[src/rtl/dmem_arb_pkg.sv]
// Shared constants for the data-memory arbiter: FSM encoding, port IDs, memory geometry.
package dmem_arb_pkg;

  localparam logic [1:0] IDLE   = 2'd0;
  localparam logic [1:0] ACCESS = 2'd1;
  localparam logic [1:0] RESP   = 2'd2;

  localparam logic PORT0 = 1'b0;
  localparam logic PORT1 = 1'b1;

  localparam int unsigned MEM_WORDS  = 32;
  localparam int unsigned MEM_IDX_HI = 6;
  localparam int unsigned NUM_PORTS  = 2;

endpackage

[src/rtl/dmem_arbiter_rr_arb2.sv]
// Combinational two-requester select: round-robin against the last grant,
// or port 0 always wins a tie when FIXED_PRI is set.
module rr_arb2
  import dmem_arb_pkg::*;
#(
  parameter int unsigned FIXED_PRI = 0
) (
  input  logic [1:0] req,
  input  logic       last,
  output logic       valid_c,
  output logic       win_c
);

  // Pick the winning port for the current request pair
  always_comb begin
    valid_c = |req;
    win_c   = PORT0;
    case (req)
      2'b01:   win_c = PORT0;
      2'b10:   win_c = PORT1;
      2'b11:   win_c = (FIXED_PRI != 0) ? PORT0 : ~last;
      default: win_c = PORT0;
    endcase
  end

endmodule

[src/rtl/dmem_arbiter.sv]
// Two-port arbiter in front of a single-ported 32-word data memory.
// One access per three cycles: IDLE (arbitrate/latch), ACCESS (drive memory), RESP (ack).
module dmem_arbiter
  import dmem_arb_pkg::*;
#(
  parameter int unsigned DATA_W    = 32,
  parameter int unsigned ADDR_W    = 32,
  parameter int unsigned FIXED_PRI = 0
) (
  input  logic              clk,
  input  logic              reset_n,
  input  logic              p0_req,
  input  logic              p0_we,
  input  logic [ADDR_W-1:0] p0_addr,
  input  logic [DATA_W-1:0] p0_wdata,
  output logic              p0_ack,
  output logic              p0_err,
  output logic [DATA_W-1:0] p0_rdata,
  input  logic              p1_req,
  input  logic              p1_we,
  input  logic [ADDR_W-1:0] p1_addr,
  input  logic [DATA_W-1:0] p1_wdata,
  output logic              p1_ack,
  output logic              p1_err,
  output logic [DATA_W-1:0] p1_rdata,
  output logic [ADDR_W-1:0] mem_addr,
  output logic              mem_rd_en,
  output logic              mem_wr_en,
  output logic [DATA_W-1:0] mem_wr_data,
  input  logic [DATA_W-1:0] mem_rd_data,
  output logic              busy,
  output logic              p0_stall
);

  // Misaligned or beyond the last memory word
  function automatic logic addr_bad(input logic [ADDR_W-1:0] a);
    return (a[1:0] != 2'b00) || (a[ADDR_W-1:MEM_IDX_HI+1] != '0);
  endfunction

  logic [1:0]        state_q, state_d;
  logic              last_q, last_d;
  logic              cmd_port_q, cmd_port_d;
  logic              cmd_we_q, cmd_we_d;
  logic              cmd_err_q, cmd_err_d;
  logic [ADDR_W-1:0] cmd_addr_q, cmd_addr_d;
  logic [DATA_W-1:0] cmd_wdata_q, cmd_wdata_d;
  logic [1:0]        ack_q, ack_d;
  logic [1:0]        err_q, err_d;
  logic [DATA_W-1:0] rdata0_q, rdata0_d;
  logic [DATA_W-1:0] rdata1_q, rdata1_d;
  logic              busy_q, busy_d;

  logic              arb_valid_c;
  logic              arb_win_c;
  logic              sel_we;
  logic [ADDR_W-1:0] sel_addr;
  logic [DATA_W-1:0] sel_wdata;
  logic              in_access;

  rr_arb2 #(
    .FIXED_PRI (FIXED_PRI)
  ) u_rr_arb2 (
    .req     ({p1_req, p0_req}),
    .last    (last_q),
    .valid_c (arb_valid_c),
    .win_c   (arb_win_c)
  );

  // Winner's command fields
  always_comb begin
    sel_we    = p0_we;
    sel_addr  = p0_addr;
    sel_wdata = p0_wdata;
    if (arb_win_c == PORT1) begin
      sel_we    = p1_we;
      sel_addr  = p1_addr;
      sel_wdata = p1_wdata;
    end
  end

  // Next-state and next-register values
  always_comb begin
    state_d     = state_q;
    last_d      = last_q;
    cmd_port_d  = cmd_port_q;
    cmd_we_d    = cmd_we_q;
    cmd_err_d   = cmd_err_q;
    cmd_addr_d  = cmd_addr_q;
    cmd_wdata_d = cmd_wdata_q;
    ack_d       = 2'b00;
    err_d       = 2'b00;
    rdata0_d    = rdata0_q;
    rdata1_d    = rdata1_q;
    case (state_q)
      IDLE: begin
        if (arb_valid_c) begin
          state_d     = ACCESS;
          cmd_port_d  = arb_win_c;
          cmd_we_d    = sel_we;
          cmd_err_d   = addr_bad(sel_addr);
          cmd_addr_d  = sel_addr;
          cmd_wdata_d = sel_wdata;
        end
      end
      ACCESS: begin
        state_d             = RESP;
        ack_d[cmd_port_q]   = 1'b1;
        err_d[cmd_port_q]   = cmd_err_q;
        if (cmd_err_q) begin
          if (cmd_port_q == PORT1) rdata1_d = '0;
          else                     rdata0_d = '0;
        end else if (!cmd_we_q) begin
          if (cmd_port_q == PORT1) rdata1_d = mem_rd_data;
          else                     rdata0_d = mem_rd_data;
        end
      end
      RESP: begin
        state_d = IDLE;
        last_d  = cmd_port_q;
      end
      default: state_d = IDLE;
    endcase
    busy_d = (state_d != IDLE);
  end

  // State and datapath registers
  always_ff @(posedge clk or negedge reset_n) begin
    if (!reset_n) begin
      state_q     <= IDLE;
      last_q      <= PORT1;
      cmd_port_q  <= PORT0;
      cmd_we_q    <= 1'b0;
      cmd_err_q   <= 1'b0;
      cmd_addr_q  <= '0;
      cmd_wdata_q <= '0;
      ack_q       <= 2'b00;
      err_q       <= 2'b00;
      rdata0_q    <= '0;
      rdata1_q    <= '0;
      busy_q      <= 1'b0;
    end else begin
      state_q     <= state_d;
      last_q      <= last_d;
      cmd_port_q  <= cmd_port_d;
      cmd_we_q    <= cmd_we_d;
      cmd_err_q   <= cmd_err_d;
      cmd_addr_q  <= cmd_addr_d;
      cmd_wdata_q <= cmd_wdata_d;
      ack_q       <= ack_d;
      err_q       <= err_d;
      rdata0_q    <= rdata0_d;
      rdata1_q    <= rdata1_d;
      busy_q      <= busy_d;
    end
  end

  // Memory side is live only in ACCESS; gating on the state register makes the
  // enables fall as soon as reset asserts
  assign in_access   = (state_q == ACCESS);
  assign mem_addr    = in_access ? cmd_addr_q : '0;
  assign mem_wr_data = in_access ? cmd_wdata_q : '0;
  assign mem_rd_en   = in_access & ~cmd_we_q & ~cmd_err_q;
  assign mem_wr_en   = in_access &  cmd_we_q & ~cmd_err_q;

  assign p0_ack   = ack_q[0];
  assign p1_ack   = ack_q[1];
  assign p0_err   = err_q[0];
  assign p1_err   = err_q[1];
  assign p0_rdata = rdata0_q;
  assign p1_rdata = rdata1_q;
  assign busy     = busy_q;
  assign p0_stall = p0_req & ~ack_q[0];

endmodule
[config.mk]
export PLATFORM = asap7
export DESIGN_NAME = dmem_arbiter
export DESIGN_NICKNAME = d
export VERILOG_FILES = /design/src/rtl/dmem_arb_pkg.sv /design/src/rtl/dmem_arbiter_rr_arb2.sv /design/src/rtl/dmem_arbiter.sv
export SDC_FILE = /design/constraint.sdc
export NUM_CORES = 1
export LEC_CHECK = 0
export ABC_CLOCK_PERIOD_IN_PS = 680
export BUFFER_PORTS_ARGS = -buffer_cell BUFx2_ASAP7_75t_R
export CAP_MARGIN = 40
export CORE_ASPECT_RATIO = 0.6
export CORE_MARGIN = 1
export CORE_UTILIZATION = 57
export CORNER = TC
export CTS_BUF_LIST = BUFx8_ASAP7_75t_R
export CTS_CLUSTER_DIAMETER = 20
export CTS_CLUSTER_SIZE = 16
export DETAILED_ROUTE_END_ITERATION = 8
export PLACE_DENSITY = 0.89
export SYNTH_ARGS = -nofsm -noshare
export SYNTH_HDL_FRONTEND = slang
export SYNTH_SLANG_ARGS = --single-unit
[constraint.sdc]
# times in ps, capacitances in fF
create_clock -name clk -period 680 [get_ports clk]
set_input_delay 102 -clock clk [delete_from_list [all_inputs] [get_ports clk]]
set_output_delay 102 -clock clk [all_outputs]
set_load 1 [all_outputs]
=== After elaboration in Yosys (flattened, before gate mapping) ===
Cells that the tools add are included.

* Flip-flop bits (word level): 139
* Input port bits: 166
* Output and inout bits: 136
* Word-level logic and storage cells: 63

* Magnitude comparators: 2
* Equal/unequal tests: 8
* Mux-type cells: 20
* Bitwise operators: 10
* Reduce and logical (&&, ||, !) cells: 11

{| class="wikitable"
|+ Operators by type and width
! operator !! number
|-
| $mux 32 || 12
|-
| $reduce_bool 25->1 || 1
|-
| $reduce_and 4->1 || 2
|-
| $eq 2x2->1 const B || 3
|-
| $mux 2 || 3
|-
| $reduce_bool 2->1 || 3
|-
| $and 1x1->1 || 5
|-
| $ne 2x1->1 const B || 2
|-
| $ne 2x2->1 const B || 2
|-
| $not 1->1 || 4
|-
| $pmux 2 s2 || 1
|-
| $and 2x2->2 || 1
|-
| $eq 2x1->1 const B || 1
|-
| $logic_not 2->1 || 1
|-
| $lt 1x2->1 const B || 1
|-
| $mux 1 || 2
|-
| $pmux 1 s2 || 1
|-
| $reduce_and 2->1 || 1
|-
| $reduce_or 2->1 || 1
|-
| $demux 1 s1 || 1
|-
| $ge 1x1->1 const B || 1
|-
| $logic_and 1x1->1 || 1
|-
| $logic_or 1x1->1 || 1
|}

=== Longest topological paths before layout ===
Gate-level depths: netlist of run 1.

* Depth in word-level cells: 6
* Mapped depth: 8
* Depth with buffers taken out: 5

=== Modules after synthesis ===
From an unflattened synthesis of run 1, not the netlist that was laid out.

* Cell total of the unflattened synthesis: 808
* Area, all modules: 109.977 µm²

{| class="wikitable"
|+ By module, submodules not included
! module !! times used !! cells an instance !! area each (µm²) !! sequential area each (µm²)
|-
| dmem_arbiter || 1 || 805 || 109.714 || 52.692
|-
| rr_arb2 || 1 || 3 || 0.262 || 0.000
|}

=== Worst setup path after synthesis of run 1 ===
OpenSTA, ideal clock, no wires.

* Path type: reg2out
* Start: reg state_q[0]
* End: out mem_addr[10]
* Arrival: 203.7 ps
* Data required time: 578.0 ps
* Slack: 374.3 ps
* Stages on the path, launching flop included: 6
* Path buffers: 2
* Cells stage by stage: DFFASRHQNx1 INVx3 NAND2x1 BUFx2 BUFx2 NOR2x1

* Cells in the longest elaborated chain, start to end: 2

{| class="wikitable"
|+ RTL lines
! element !! line !! RTL
|-
| start, declared || dmem_arbiter.sv:40 || <nowiki>logic [1:0] state_q, state_d;</nowiki>
|-
| start signal, assigned || dmem_arbiter.sv:142 || <nowiki>state_q <= state_d;</nowiki>
|-
| $eq 2x1->1 || dmem_arbiter.sv:159 || <nowiki>assign in_access = (state_q == ACCESS);</nowiki>
|-
| $mux 32 || dmem_arbiter.sv:160 || <nowiki>assign mem_addr = in_access ? cmd_addr_q : '0;</nowiki>
|-
| end, declared || dmem_arbiter.sv:26 || <nowiki>output logic [ADDR_W-1:0] mem_addr,</nowiki>
|}

Every way passes these cells.

=== Final worst setup path of run 1 ===
* Start: reg state_q[1]
* End: out mem_addr[13]

Same word-level chain as after synthesis.

==> results of run 1 <==
metal layers:
| layer | GRT usage | up-vias |
|---|---|---|
| M7 | 0 | - |
| M4 | 0.0743 | 203 |
| M6 | 0 | 4 |
| M2 | 0.291 | 4507 |
| M3 | 0.214 | 770 |
| M1 | - | 3214 |
| M5 | 0.0493 | 4 |
synth_stat cells, types with 2 or more instances:
library cell	count
NOR2x1	128
BUFx3	6
OR2x2	2
BUFx12f	5
AOI21x1	64
INVx1	140
BUFx4f	6
OR4x1	7
OA211x2	65
BUFx2	32
OR5x1	6
AND2x2	37
INVx3	2
AO211x2	4
OA21x2	6
DFFASRHQNx1	139
BUFx6f	5
OR3x1	3
NAND2x1	66
AND3x1	3
AO21x1	65
stage by stage:
step / hold WS [ps] / instances / instance area [µm²]
after global routing: 52.7 / 1302 / 141
after global placement: 59.4 / 1269 / 136
after floorplan: 58.2 / 938 / 116
after CTS: 59.5 / 1302 / 141
final: 47.2 / 1302 / 141
after detailed placement: 60.0 / 1270 / 136
critical path: stages (launching register included):
cell and delay, ps:
DFFASRHQNx1 96, NAND2x1 52, BUFx6f 55, NOR2x1 34, BUFx2 29
flip-flops by register name, indices dropped and copies added, names as in the netlist:
signal	cells
cmd_addr_q	32
cmd_wdata_q	32
p0_rdata	32
p1_rdata	32
ack_q	2
err_q	2
state_q	2
busy	1
cmd_err_q	1
cmd_port_q	1
cmd_we_q	1
last_q	1
final timing paths:
path                                   end  slack (ps)            start  cells past startpoint
min reg2reg                cmd_wdata_q[19]          59  cmd_wdata_q[19]                      1
max                           mem_addr[13]         210       state_q[1]                      4
min in group clk           cmd_wdata_q[19]          59  cmd_wdata_q[19]                      1
max reg2reg                  cmd_addr_q[3]         247           last_q                      5
min                           p1_rdata[14]          47          reset_n                      1
max in group asynchronous     p1_rdata[19]         456          reset_n                      2
report_power, final:
part / internal (W) / switching, W
Combinational: 0.000184 / 0.000240
Clock: 0.000108 / 0.000100
Sequential: 0.000298 / 0.0000659
Total: 0.000590 / 0.000406
cell families after synthesis:
logic type | Yosys count
compound gates | 208
buf+inv | 197
flops | 139
other cells | 1
simple gates | 255
final cells by class:
type                    instances  area [µm²]  share of cell area
tie cells                     139        6.08              0.0431
flip-flops and latches        139        52.7               0.374
clock buffers                  20        3.50              0.0248
clock inverters                12        1.30             0.00920
multi-input cells             463        45.7               0.324
well taps                      78        2.27              0.0161
repair buffers                308        23.2               0.164
inverters                     143        6.33              0.0449
==> results.toml, run 1 <==
[run_status]
outcome = "complete, no violations"

[layout]
final_common_cell = "BUFx2"
syn_to_final_growth_pct = 27.8
n_antenna_cell = 0
final_core_util = 0.747
drive_gt1_frac = 0.377
most-common-layout-cells = "BUFx2 (300), INVx1 (141), DFFASRHQNx1 (139), TIEHIx1 (139), NOR2x1 (128)"
fillers = 1035
nNetsFinal = 1377

[placed_design]
gp_congestion = 0.589
dp_slack_ps = 256
io_buffers = 301
dp_hpwl_mm = 2.02

[global_route]
grt_pass1_vias = 7962
grt-ovfl-total = 0
grt_pass1_wl_mm = 4.08
grt_max_degree = 93
grt.total_usage = 0.125

[synth]
synth_area_leaders = "DFFASRHQNx1 (48%), NOR2x1 (10%), OA211x2 (6.9%)"
avgSynthCellArea_um2 = 0.138
synth_ff_type = "DFFASRHQNx1"
synth_fa_ha_area_frac = 0
synthXorXnorAreaFrac = 0
synth_compound_area_frac = 0.206
synth_area_um2 = 110
post_synth_and_or_nand_nor_area_fraction = 0.208
synthArstFlopShare = 1.00
synth_top_area_frac = 0.477
netlist.top_cell.by_area = "DFFASRHQNx1"
ys_ff_latch = 139
syn_inst = 800
synth_comb_area_leader = "simple AND/OR/NAND/NOR gates"
yosys_warnings = 1
synth.distinct_cells = 30
ys_seq_area_frac = 0.477

[critical_path]
crit_required_ps = 578
critPathCaptureType = "primary output"
critical_path_class = "reg -> out"
cp-start-kind = "flip-flop"
path_max_fanout = 62
worstPathArrival_ps = 368

[cts]
cts_tree = "done"
cts.sinks = 139
insertion_delay_ps = 63
ctsResizeCount = 0
h-tree-depth = 4
postCtsSetupBuffers = 0
root_buffer = "BUFx8"
path_clk_slew_ps = 19
postCtsHoldBufs = 0
cts_inserted_buffers = 17
cts_buffer_depth = 2

[routing]
ant_nets = 0
vias = 8702
route.detailed.drc = 0
wl_m4_um = 431
drtIter0Drc = 282
wl_per_cell_um = 2.03
via_per_inst = 6.68
dr_wl_m3_mm = 1.13
drt_pass1_iterations = 4
drt-total-wl_mm = 2.64
m2Wirelength_um = 915

[sta]
final.min_clock_period_ps = 470
period_share = 0.691
grt_setup_unrepaired = "false"
worst_slew_pin_slew_ps = 251
max_slew_margin = 0.217
worst_slack_ps = 210
drv_slew = 0
fin_skew_ps = 4.00
setup_violations = 0
fmax_mhz = 2130
finalHoldViolCount = 0
tns_ps = 0

[die]
fp.dieH_um = 12.8
initial_core_util = 0.585
ioPinCount = 302
core_region_area_um2 = 189
die_x_um = 20.0
rows = 39
fp.dieArea_um2 = 255

[power]
total_power_w = 0.000996
leakage_nw = 105
vdd_drop_max_mv = 2.95
powerDensity_nw_per_um2 = 7060

[min_path]
hold_path.class = "in -> async"

[run]
drv_cap = 0
Note: power is estimated with default switching activity, not from simulation.
==> inputs of run 2 (changes only) <==
--- a/config.mk
+++ b/config.mk
@@ -5,18 +5,19 @@
 export SDC_FILE = /design/constraint.sdc
 export NUM_CORES = 1
 export LEC_CHECK = 0
-export ABC_CLOCK_PERIOD_IN_PS = 680
+export ABC_AREA = 1
+export ABC_CLOCK_PERIOD_IN_PS = 410
 export BUFFER_PORTS_ARGS = -buffer_cell BUFx2_ASAP7_75t_R
 export CAP_MARGIN = 40
 export CORE_ASPECT_RATIO = 0.6
 export CORE_MARGIN = 1
-export CORE_UTILIZATION = 57
+export CORE_UTILIZATION = 48
 export CORNER = TC
 export CTS_BUF_LIST = BUFx8_ASAP7_75t_R
 export CTS_CLUSTER_DIAMETER = 20
 export CTS_CLUSTER_SIZE = 16
 export DETAILED_ROUTE_END_ITERATION = 8
-export PLACE_DENSITY = 0.89
+export PLACE_DENSITY = 0.8
 export SYNTH_ARGS = -nofsm -noshare
 export SYNTH_HDL_FRONTEND = slang
 export SYNTH_SLANG_ARGS = --single-unit
==> constraint.sdc (replaced) <==
# times in ps, capacitances in fF
create_clock -name clk -period 410 [get_ports clk]
set_input_delay 61.5 -clock clk [delete_from_list [all_inputs] [get_ports clk]]
set_output_delay 61.5 -clock clk [all_outputs]
set_load 1 [all_outputs]
==> results.toml, run 2 <==
[run_status]
outcome = "complete, no violations"

[routing]
drt_pass1_iterations = 4
wl_per_cell_um = 2.05
route.detailed.drc = 0
ant_nets = 0
via_per_inst = 6.63
drt-total-wl_mm = 2.77
drtIter0Drc = 258
vias = 8977

[sta]
setup_violations = 0
drv_slew = 0
fmax_mhz = 2700
period_share = 0.902
finalHoldViolCount = 0
tns_ps = 0
grt_setup_unrepaired = "false"
final.min_clock_period_ps = 370
max_slew_margin = 0.246
worst_slew_pin_slew_ps = 241
fin_skew_ps = 4.65

[global_route]
grt_pass1_vias = 8211
grt_max_degree = 83
grt.total_usage = 0.115
grt_pass1_wl_mm = 4.23
grt-ovfl-total = 0

[critical_path]
critPathCaptureType = "primary output"
critical_path_class = "reg -> out"
crit_required_ps = 349
cp-start-kind = "flip-flop"
worstPathArrival_ps = 308
path_max_fanout = 50

[cts]
ctsResizeCount = 0
cts.sinks = 139
insertion_delay_ps = 63
cts_inserted_buffers = 17
path_clk_slew_ps = 16
root_buffer = "BUFx8"
cts_buffer_depth = 2
postCtsSetupBuffers = 0
postCtsHoldBufs = 0
h-tree-depth = 4
cts_tree = "done"

[layout]
drive_gt1_frac = 0.329
nNetsFinal = 1425
most-common-layout-cells = "BUFx2 (300), INVx1 (157), AO21x1 (142)"
final_common_cell = "BUFx2"
fin_cells = 1355
final_core_util = 0.638
n_antenna_cell = 0
syn_to_final_growth_pct = 28.6
final_cell_area_um2 = 140

[synth]
synth_area_leaders = "DFFASRHQNx1 (48%), AO21x1 (11%), AND3x1 (9.5%)"
avgSynthCellArea_um2 = 0.129
synth_top_area_frac = 0.483
synth.distinct_cells = 20
ys_seq_area_frac = 0.483
ys_ff_latch = 139
netlist.top_cell.by_area = "DFFASRHQNx1"
synth_area_um2 = 109
synthTopCellsByCount = "INVx1 (156), AO21x1 (142), DFFASRHQNx1 (139)"
syn_inst = 847
synth_ff_type = "DFFASRHQNx1"
synth.most_common_cell = "INVx1"
synthArstFlopShare = 1.00
yosys_warnings = 1

[die]
die_x_um = 21.5
initial_core_util = 0.496
fp.dieH_um = 13.7
rows = 42
core_region_area_um2 = 220
ioPinCount = 302
fp.dieArea_um2 = 294

[placed_design]
dp_cells = 1324
dp_hpwl_mm = 2.10
placed_area_um2 = 136
gp_congestion = 0.562
io_buffers = 301

[power]
leakage_nw = 103
vdd_drop_max_mv = 5.05
power.switching_w = 0.000637
seqPwrFrac = 0.326
powerDensity_nw_per_um2 = 11800
swShare = 0.384
total_power_w = 0.00166
pwr-share-comb = 0.474
p_int_w = 0.00102
clockPowerShare = 0.200

[run]
drv_cap = 0

[min_path]
hold_path.class = "in -> async"
run 2: cell types whose count changed in the layout (fill, tap and decap cells not counted), moves of 25 or more:
| cell | change |
|---|---|
| AND3x1 | +116 |
| NOR2x1 | -82 |
| AO21x1 | +77 |
| OA211x2 | -65 |
| AOI21x1 | -48 |
| OA21x2 | +33 |
| NAND2x1 | +25 |
run 2: worst paths after layout:
| path | startpoint | to | slack [ps] | depth (start not counted) |
|---|---|---|---|---|
| worst max register to register | last_q | cmd_err_q | 90 | 9 |
| worst min-delay path | reset_n | cmd_addr_q[22] | 5 | 1 |
| worst max-delay path | state_q[0] | mem_addr[1] | 40 | 4 |
| min in group clk | mem_rd_data[20] | p1_rdata[20] | 31 | 3 |
| max in group asynchronous | reset_n | p0_rdata[22] | 243 | 2 |
| worst min register to register | p0_rdata[10] | p0_rdata[10] | 70 | 2 |
run 2: layout make-up:
class | instances | area [µm²]
repair buffers | 314 | 23.5
well taps | 84 | 2.45
fillers | 1240 | 79.5
inverters | 161 | 7.12
flip-flops and latches | 139 | 52.7
clock inverters | 11 | 0.860
tie cells | 139 | 6.08
clock buffers | 20 | 3.50
multi-input cells | 487 | 44.1
run 2: stage by stage:
stage / hold WS [ps] / worst slack [ps]
after floorplan: 34.8 / 151
after global placement: 69.7 / 83.4
after detailed placement: 69.5 / 79.2
after CTS: 17.8 / 43.2
after global routing: 3.84 / 27.1
final: 5.31 / 40.2
run 2: cells by family after synthesis:
| family | after synthesis | share of synthesized area |
|---|---|---|
| simple gates | 275 | 0.222 |
| buf+inv | 220 | 0.112 |
| compound gates | 212 | 0.182 |
| flops | 139 | 0.483 |
| other cells | 1 | 0.000401 |
run 2: per-layer routing:
metal	up-vias	routed length [µm]	track usage
M2	4608	1010	0.279
M1	3347	-	-
M6	0	0	0
M7	-	0	0
M3	859	1110	0.187
M5	0	145	0.0409
M4	163	509	0.0669
run 2: power by group through the flow:
stage | logic [W] | registers (W) | clock network (W)
after global routing | 0.000828 | 0.000546 | 0.000346
after detailed placement | 0.000786 | 0.000549 | 0
final | 0.000786 | 0.000540 | 0.000332
after floorplan | 0.000621 | 0.000540 | 0
after CTS | 0.000789 | 0.000541 | 0.000333
after global placement | 0.000784 | 0.000546 | 0
run 2: worst max-delay path, cell delays in order, from the launching register on:
cell and delay (ps):
DFFASRHQNx1 78, INVx2 19, BUFx3 59, AND3x1 45, BUFx2 22
==> inputs of run 3 (changes only) <==
--- a/config.mk
+++ b/config.mk
@@ -17,6 +17,7 @@
 export CTS_CLUSTER_DIAMETER = 20
 export CTS_CLUSTER_SIZE = 16
 export DETAILED_ROUTE_END_ITERATION = 8
+export HOLD_SLACK_MARGIN = 6.0
 export PLACE_DENSITY = 0.8
 export SYNTH_ARGS = -nofsm -noshare
 export SYNTH_HDL_FRONTEND = slang
==> results.toml, run 3 (synthesis results as in run 2) <==
[cts]
path_clk_slew_ps = 16
root_buffer = "BUFx8"
h-tree-depth = 4
cts.sinks = 139
cts_buffer_depth = 2
ctsResizeCount = 0
cts_inserted_buffers = 17
insertion_delay_ps = 63
cts_tree = "done"

[sta]
finalHoldViolCount = 0
worst_slew_pin_slew_ps = 237
max_slew_margin = 0.260
final.min_clock_period_ps = 371
drv_slew = 0
tns_ps = 0
setup_violations = 0
fin_skew_ps = 4.63
grt_setup_unrepaired = "false"
fmax_mhz = 2700
period_share = 0.905

[die]
fp.dieH_um = 13.7
core_region_area_um2 = 220
die_x_um = 21.5
fp.dieArea_um2 = 294
rows = 42
initial_core_util = 0.496
ioPinCount = 302

[run]
drv_cap = 0

[critical_path]
worstPathArrival_ps = 309
startpoint = "state_q[0]"
r2r_start = "last_q"
critical_path_class = "reg -> out"
critPathCaptureType = "primary output"
r2r-end = "cmd_err_q"
cp-start-kind = "flip-flop"
regToRegSetupSlack_ps = 89
crit_required_ps = 349
path_max_fanout = 50
worst-r2r-cell-count = 9

[routing]
ant_nets = 0
route.detailed.drc = 0
drt-total-wl_mm = 2.78
drtIter0Drc = 236
wl_per_cell_um = 2.05
drt_pass1_iterations = 4
vias = 9067
via_per_inst = 6.69

[global_route]
grt_pass1_wl_mm = 4.23
grt_max_degree = 83
grt.total_usage = 0.115
grt-ovfl-total = 0
grt_pass1_vias = 8211

[placed_design]
placed_area_um2 = 136
io_buffers = 301
dp_hpwl_mm = 2.10
gp_congestion = 0.562

[layout]
seq_area_um2 = 52.7
fillers = 1240
n_antenna_cell = 0
drive_gt1_frac = 0.329
nNetsFinal = 1426
syn_to_final_growth_pct = 28.7
final_cell_area_um2 = 140
final_core_util = 0.639
multiInputGateArea_um2 = 44.1
most-common-layout-cells = "BUFx2 (301), INVx1 (157), AO21x1 (142)"
final_common_cell = "BUFx2"

[power]
vdd_drop_max_mv = 5.05
powerDensity_nw_per_um2 = 11800
leakage_nw = 103

[run_status]
outcome = "complete, no violations"

[min_path]
hold_path.class = "in -> async"
[run 3: cell types whose count changed in the layout (fill, tap and decap cells not counted), sizes merged]
cell,before,now
BUF,334,335
[run 3: cell type report]
cell class	count	share of cell area
Timing Repair Buffer	315	0.168
Inverter	161	0.0507
Multi-Input combinational cell	487	0.314
Tap cell	84	0.0174
Tie cell	139	0.0433
Clock inverter	11	0.00613
Clock buffer	20	0.0249
Sequential cell	139	0.375
[run 3: critical path, cell delays in order, from the launching register on]
cell and delay, ps:
DFFASRHQNx1 78, INVx2 19, BUFx3 59, AND3x1 46, BUFx2 22
[run 3: worst max-delay path by stage]
stage / endpoint / slack (ps) / cells after the start
2_1_floorplan: mem_addr[20] / 151 / 6
3_3_place_gp: cmd_err_q / 83 / 10
3_5_place_dp: cmd_err_q / 79 / 10
4_1_cts: mem_addr[27] / 43 / 5
5_1_grt: mem_addr[20] / 27 / 5
6_report: mem_addr[1] / 39 / 4
[run 3: repair_timing]
action,4_1_cts,5_1_grt
setup buffers,0,0
hold buffers,0,1
endpoints found under the hold margin,0,1
[run 3: where the power goes]
group,total [W],switching [W],internal [W]
Sequential,0.000540,0.0000540,0.000486
Combinational,0.000786,0.000427,0.000359
Clock,0.000332,0.000157,0.000175
[run 3: stage by stage]
stage	power (W)	std cells	setup slack, ps	hold slack, ps
after global routing	0.00172	1356	27.1	20.0
after detailed placement	0.00133	1324	79.2	69.5
after global placement	0.00133	1324	83.4	69.7
after floorplan	0.00116	985	151	34.8
after CTS	0.00166	1355	43.2	17.8
final	0.00166	1356	39.1	21.4
[run 3: per-layer routing]
layer  GRT usage  vias to the layer above  routed length, µm
M1             -                     3349                  -
M2         0.279                     4681               1020
M3         0.187                      872               1110
M4        0.0669                      165                502
M5        0.0409                        0                147
M6             0                        0                  0
M7             0                        -                  0
